`src/rtl/key_debounce_pulse.sv`:
```
// Debounces the raw active-low pushbutton KEY[0] into a registered clean level,
// a one-cycle press pulse and a wrap-around count of accepted presses.
module key_debounce_pulse #(
  parameter int unsigned DEBOUNCE_CYCLES = 1000000,
  parameter int unsigned CNT_WIDTH       = 20
) (
  input  logic       CLOCK_50,
  input  logic [1:0] KEY,
  output logic       KEY_CLEAN,
  output logic       KEY_PULSE,
  output logic [7:0] PRESS_CNT
);

  localparam int unsigned PCNT_W = 8;
  localparam logic [CNT_WIDTH-1:0] CNT_LAST = CNT_WIDTH'(DEBOUNCE_CYCLES - 1);

  typedef enum logic [1:0] {
    ST_RELEASED     = 2'd0,
    ST_PRESS_WAIT   = 2'd1,
    ST_PRESSED      = 2'd2,
    ST_RELEASE_WAIT = 2'd3
  } state_e;

  logic                 rst_n;
  logic                 sync1_q;
  logic                 sync2_q;
  logic                 pressed;
  state_e               state_q;
  state_e               state_d;
  logic [CNT_WIDTH-1:0] cnt_q;
  logic [CNT_WIDTH-1:0] cnt_d;
  logic                 clean_q;
  logic                 clean_d;
  logic                 pulse_q;
  logic                 pulse_d;
  logic [PCNT_W-1:0]    press_cnt_q;
  logic [PCNT_W-1:0]    press_cnt_d;

  assign rst_n = KEY[1];

  // Two-flop synchroniser; resets to the released level.
  always_ff @(posedge CLOCK_50) begin
    if (!rst_n) begin
      sync1_q <= 1'b1;
      sync2_q <= 1'b1;
    end else begin
      sync1_q <= KEY[0];
      sync2_q <= sync1_q;
    end
  end

  assign pressed = ~sync2_q;

  // State and qualification counter register.
  always_ff @(posedge CLOCK_50) begin
    if (!rst_n) begin
      state_q <= ST_RELEASED;
      cnt_q   <= '0;
    end else begin
      state_q <= state_d;
      cnt_q   <= cnt_d;
    end
  end

  // Next-state logic: any bounce inside a WAIT state falls back to the stable state.
  always_comb begin
    state_d = state_q;
    cnt_d   = cnt_q;
    case (state_q)
      ST_RELEASED: begin
        if (pressed) begin
          state_d = ST_PRESS_WAIT;
          cnt_d   = '0;
        end
      end
      ST_PRESS_WAIT: begin
        if (!pressed) begin
          state_d = ST_RELEASED;
        end else if (cnt_q == CNT_LAST) begin
          state_d = ST_PRESSED;
        end else begin
          cnt_d = cnt_q + CNT_WIDTH'(1);
        end
      end
      ST_PRESSED: begin
        if (!pressed) begin
          state_d = ST_RELEASE_WAIT;
          cnt_d   = '0;
        end
      end
      ST_RELEASE_WAIT: begin
        if (pressed) begin
          state_d = ST_PRESSED;
        end else if (cnt_q == CNT_LAST) begin
          state_d = ST_RELEASED;
        end else begin
          cnt_d = cnt_q + CNT_WIDTH'(1);
        end
      end
      default: begin
        state_d = ST_RELEASED;
        cnt_d   = '0;
      end
    endcase
  end

  // Output decode from the next state so outputs change on the transition edge.
  always_comb begin
    clean_d     = 1'b0;
    pulse_d     = 1'b0;
    press_cnt_d = press_cnt_q;
    if ((state_d == ST_PRESSED) || (state_d == ST_RELEASE_WAIT)) begin
      clean_d = 1'b1;
    end
    if ((state_q == ST_PRESS_WAIT) && (state_d == ST_PRESSED)) begin
      pulse_d     = 1'b1;
      press_cnt_d = press_cnt_q + PCNT_W'(1);
    end
  end

  always_ff @(posedge CLOCK_50) begin
    if (!rst_n) begin
      clean_q     <= 1'b0;
      pulse_q     <= 1'b0;
      press_cnt_q <= '0;
    end else begin
      clean_q     <= clean_d;
      pulse_q     <= pulse_d;
      press_cnt_q <= press_cnt_d;
    end
  end

  assign KEY_CLEAN = clean_q;
  assign KEY_PULSE = pulse_q;
  assign PRESS_CNT = press_cnt_q;

endmodule
```
`config.mk`:
```
export PLATFORM = ihp-sg13g2
export DESIGN_NAME = key_debounce_pulse
export DESIGN_NICKNAME = d
export VERILOG_FILES = /design/src/rtl/key_debounce_pulse.sv
export SDC_FILE = /design/constraint.sdc
export NUM_CORES = 1
export LEC_CHECK = 0
export ABC_AREA = 1
export BUFFER_PORTS_ARGS = -buffer_cell sg13g2_buf_2
export CAP_MARGIN = 20
export CELL_PAD_IN_SITES_DETAIL_PLACEMENT = 0
export CELL_PAD_IN_SITES_GLOBAL_PLACEMENT = 1
export CORE_AREA = 17 17 96 99
export CTS_CLUSTER_DIAMETER = 40
export DETAILED_ROUTE_END_ITERATION = 10
export DIE_AREA = 0 0 113 116
export HOLD_SLACK_MARGIN = 0.06
export PLACE_DENSITY = 0.9
export REMOVE_ABC_BUFFERS = 1
export SYNTH_ARGS = -nofsm -noshare
export SYNTH_HDL_FRONTEND = slang
export SYNTH_SLANG_ARGS = --single-unit
```
`constraint.sdc`:
```
create_clock -name CLOCK_50 -period 3.43 [get_ports CLOCK_50]
set_input_delay 0.686 -clock CLOCK_50 [delete_from_list [all_inputs] [get_ports CLOCK_50]]
set_output_delay 0.686 -clock CLOCK_50 [all_outputs]
set_load 0.01 [all_outputs]
```
## Word-level counts from Yosys, hierarchy flattened

Index checks and enable logic that the tools add are counted.
Widths: inputs -> output; s select.

| word-level totals | value |
|---|---|
| register bits | 34 |
| output and inout bits | 10 |

| operators by class | value |
|---|---|
| add/sub/neg operators | 2 |
| equal/unequal tests | 10 |
| muxes and demuxes | 15 |
| reduce and logical (&&, ||, !) cells | 4 |

Operators by type and width:

| kind | number |
|---|---|
| $mux 20 | 5 |
| $pmux 20 s4 | 1 |
| $add 20x1->20 const B | 1 |
| $eq 20x20->1 const B | 1 |
| $mux 2 | 6 |
| $add 8x1->8 const B | 1 |
| $eq 2x2->1 const B | 4 |
| $ne 2x2->1 const B | 4 |
| $pmux 2 s4 | 1 |
| $reduce_and 4->1 | 1 |
| $eq 2x1->1 const B | 1 |
| $logic_not 2->1 | 1 |
| $mux 1 | 2 |
| $logic_and 1x1->1 | 1 |
| $logic_or 1x1->1 | 1 |

## Depth between registers and ports, before layout

| depth | value |
|---|---|
| depth in word-level cells | 7 |
| mapped depth | 13 |
| depth with buffers taken out | 13 |

## Worst setup path before layout

OpenSTA, ideal clock, no wires.

| timing | value |
|---|---|
| path type | reg2reg |
| start point | reg cnt_q[0] |
| end point | reg cnt_q[19] |
| setup time | 118 ps |
| arrival | 1,183 ps |
| required time | 3,312 ps |
| slack | 2,130 ps |
| cell stages (with the launch flop) | 11 |
| clock period less this slack | 1,300 ps |
| cells stage by stage | dfrbpq_1 nand2_2 nor2b_2 nand3_1 nor3_2 nand4_1 nor3_2 nand2_2 nor2_2 nand3_1 nor2b_1 |

| between the ends | value |
|---|---|
| cells in the longest elaborated chain, start to end | 4 |
| elaborated cells on any way between the ends | 6 |
| those cells by class | add/sub (1); eq/ne (1); mux (4) |

RTL lines:

| element | line | text |
|---|---|---|
| start: declaration | 30 | `logic [CNT_WIDTH-1:0] cnt_q;` |
| start signal: assignment | 61 | `cnt_q <= cnt_d;` |
| $add 20x1->20 / $eq 20x20->1 (equally long branches) | n/a |  |
| $mux 20 (*) | 79, 94 |  |
| $mux 20, on equally long branches | 92, 77 |  |
| $pmux 20 s4 (*) | 69 | `case (state_q)` |

Mark *: on every way between the ends. The rest lies on a longest branch, timed or not. The select of a mux whose other input is x is not followed.
A chain may end at the register's enable or synchronous reset.

## Worst setup path after layout

| timing | value |
|---|---|
| start point | reg cnt_q[16] |
| end point | reg cnt_q[4] |

| between the ends | value |
|---|---|
| cells in the longest elaborated chain, start to end | 4 |
| elaborated cells on any way between the ends | 5 |
| those cells by class | eq/ne (1); mux (4) |

RTL lines:

| element | line |
|---|---|
| $eq 20x20->1 (*) | 79, 94 |
| $mux 20 (*) | n/a |
| $mux 20, on equally long branches | n/a |
| $pmux 20 s4 (*) | n/a |

Marks and branches as above.

==> results.cfg <==
[clocking]
h-tree-depth = 3
clk_pin_slew_worst_paths_ps = 40
cts_setup_buffers = 0
cts-root-buf = buf_4
cts.sinks = 33
cts_resized = 0
cts_hold_buf = 0
clock_path_buffers = 2
worstSkewPairLatency_ps = 220
cts_buffers = 9
cts_tree = done

[floorplan]
start_util = 0.484
std_cell_rows = 21
taps = 0
fp.dieH_um = 116
dieWidth_um = 113
core_region_area_um2 = 6250
die_area_um2 = 13100
io_pins = 13

[grt]
grt_pass1_vias = 1423
grt_pass1_wl_um = 7840
antenna_found_initial = 0
grt_overflow = 0
grt_max_degree = 9
grt_usage = 0.0540

[sta]
min_period_over_period = 0.495
min_period_ps = 1700
setup_tns_ps = 0
hold_viol = 0
worst_slew_pin_slew_ps = 261
timing.slew.headroom = 0.896
skew_ps = 3.37
drv_fanout = 0
drv_slew = 0
fmax_ghz = 0.589
rsz0062_at_grt = false
finalSetupViolations = 0

[hold_path]
hold_path.class = reg2reg

[place]
gp_congestion = 0.446
place_hpwl_um = 3520
portBuffers = 12

[drt]
num_vias = 1368
drt_wl_total_um = 4610
first_pass_iters = 4
viasPerCell = 5.39
wl_per_cell_um = 18.1
drtAntennaViolNets = 0
remaining_drc_errors = 0
first_iter_violations = 106

[yosys]
synth_flop_cell = dfrbpq_1
synth.distinct_cells = 28
synth_top_area_share = 0.535
ys_seq_area_frac = 0.535
yosysWarnings = 1
synth.most_common_cell = dfrbpq_1
synth_commonest_cells = dfrbpq_1 (33), inv_1 (26), nor2_1 (23)
synth_seq_cells = 33
yosys.area.top_type = dfrbpq_1
synth_area_leaders = dfrbpq_1 (53%), nor2_1 (5.5%), nor3_1 (5.4%), nand2_1 (5.3%), inv_1 (4.7%)
syn_area_um2 = 3020
synth_cells = 193
syn_area_per_cell_um2 = 15.7

[layout]
syn2layout_area_growth_pct = 16.9
n_antenna_cell = 0
nNetsFinal = 252
fin_util = 0.565
drive_above_1_share = 0.134

[power_and_ir_drop]
ir_drop_mv = 1.58
cellLeakagePower_nw = 177
p_per_area_nw_per_um2 = 208

[critical_path]
worstPathRequired_ps = 3510
cp-start-kind = flop
crit_fanout = 8
path_class = reg2reg
worst_ep_arrival_time_ps = 1780
end_kind = flop

[flow_run]
maxCapViolations = 0

[outcome]
outcome = finished, final reports clean
==> kinds of logic (layout without fill, tap and decap cells) <==
| family | after synthesis | in the layout | synth area share |
|---|---|---|---|
| XOR/XNOR | 6 | 6 | 0.0288 |
| AO/OA/AOI/OAI | 17 | 17 | 0.0582 |
| other | 1 | 33 | 0.00240 |
| AND/OR/NAND/NOR | 106 | 106 | 0.316 |
| buffers and inverters | 30 | 59 | 0.0600 |
| flip-flops | 33 | 33 | 0.535 |
==> placed cells by master, fill, tap and decap left out, types with 9 or more instances in the layout <==
| cell | Yosys | final |
|---|---|---|
| inv_1 | 26 | 33 |
| buf_2 | 0 | 12 |
| nand2_1 | 22 | 22 |
| nor3_1 | 18 | 18 |
| buf_4 | 1 | 9 |
| a21oi_1 | 10 | 10 |
| nor2_1 | 23 | 23 |
| dfrbpq_1 | 33 | 33 |
| tiehi | 1 | 33 |
| nand4_1 | 11 | 11 |
==> critical path, cell delays in order, from the launching register on <==
cell      delay (ps)
dfrbpq_1         220
nand2_2           80
inv_1             60
nand3_1           90
nor2_1            90
nand4_1          180
nand2_2          180
inv_4             80
a21oi_2          150
inv_2            110
buf_1            160
nor3_1           150
==> stage by stage <==
step	hold slack, ps	setup slack [ps]	instance area, µm²	total power [mW]	cells
4_1_cts	294	1730	3530	0.739	254
2_1_floorplan	252	2130	3230	0.536	223
6_report	290	1730	3530	0.733	254
3_5_place_dp	284	1750	3360	0.541	238
5_1_grt	317	1570	3530	0.759	254
3_3_place_gp	257	1750	3360	0.541	238
==> registers in the layout (all words and copies together) (netlist names) <==
register	count
cnt_q	20
PRESS_CNT	8
state_q	2
KEY_PULSE	1
sync1_q	1
sync2_q	1
==> cell type report <==
cell class,instances,area (µm²)
Multi-Input combinational cell,129,1220
Fill cell,365,2720
Tie cell,33,240
Clock inverter,7,38.1
Clock buffer,9,131
Inverter,28,160
Timing Repair Buffer,15,131
Sequential cell,33,1620
==> metal layers <==
metal   part of all wire  wire length [µm]  GRT usage  vias to the layer above
Metal2              0.55              2550      0.143                      585
Metal3              0.42              1920     0.0790                       29
Metal5                 0                 0          0                        -
Metal4             0.031               141          0                        0
Metal1                 -                 -          -                      754
==> power by group <==
group	internal (mW)	total, mW	switching (mW)
Sequential	0.520	0.521	0.000915
Clock	0.102	0.198	0.0957
Combinational	0.00303	0.0145	0.0114
Total	0.625	0.733	0.108
==> path summary, 6_finish.rpt <==
kind	from	endpoint	slack (ps)	cells past startpoint
worst max-delay path	cnt_q[16]$_SDFFE_PN0P_	cnt_q[4]$_SDFFE_PN0P_	1730	11
worst min-delay path	sync1_q$_SDFF_PN1_	sync2_q$_SDFF_PN1_	290	1
worst max register to register	cnt_q[16]$_SDFFE_PN0P_	cnt_q[4]$_SDFFE_PN0P_	1730	11
worst min register to register	sync1_q$_SDFF_PN1_	sync2_q$_SDFF_PN1_	290	1
No activity file was read; power rests on OpenSTA's default activity.
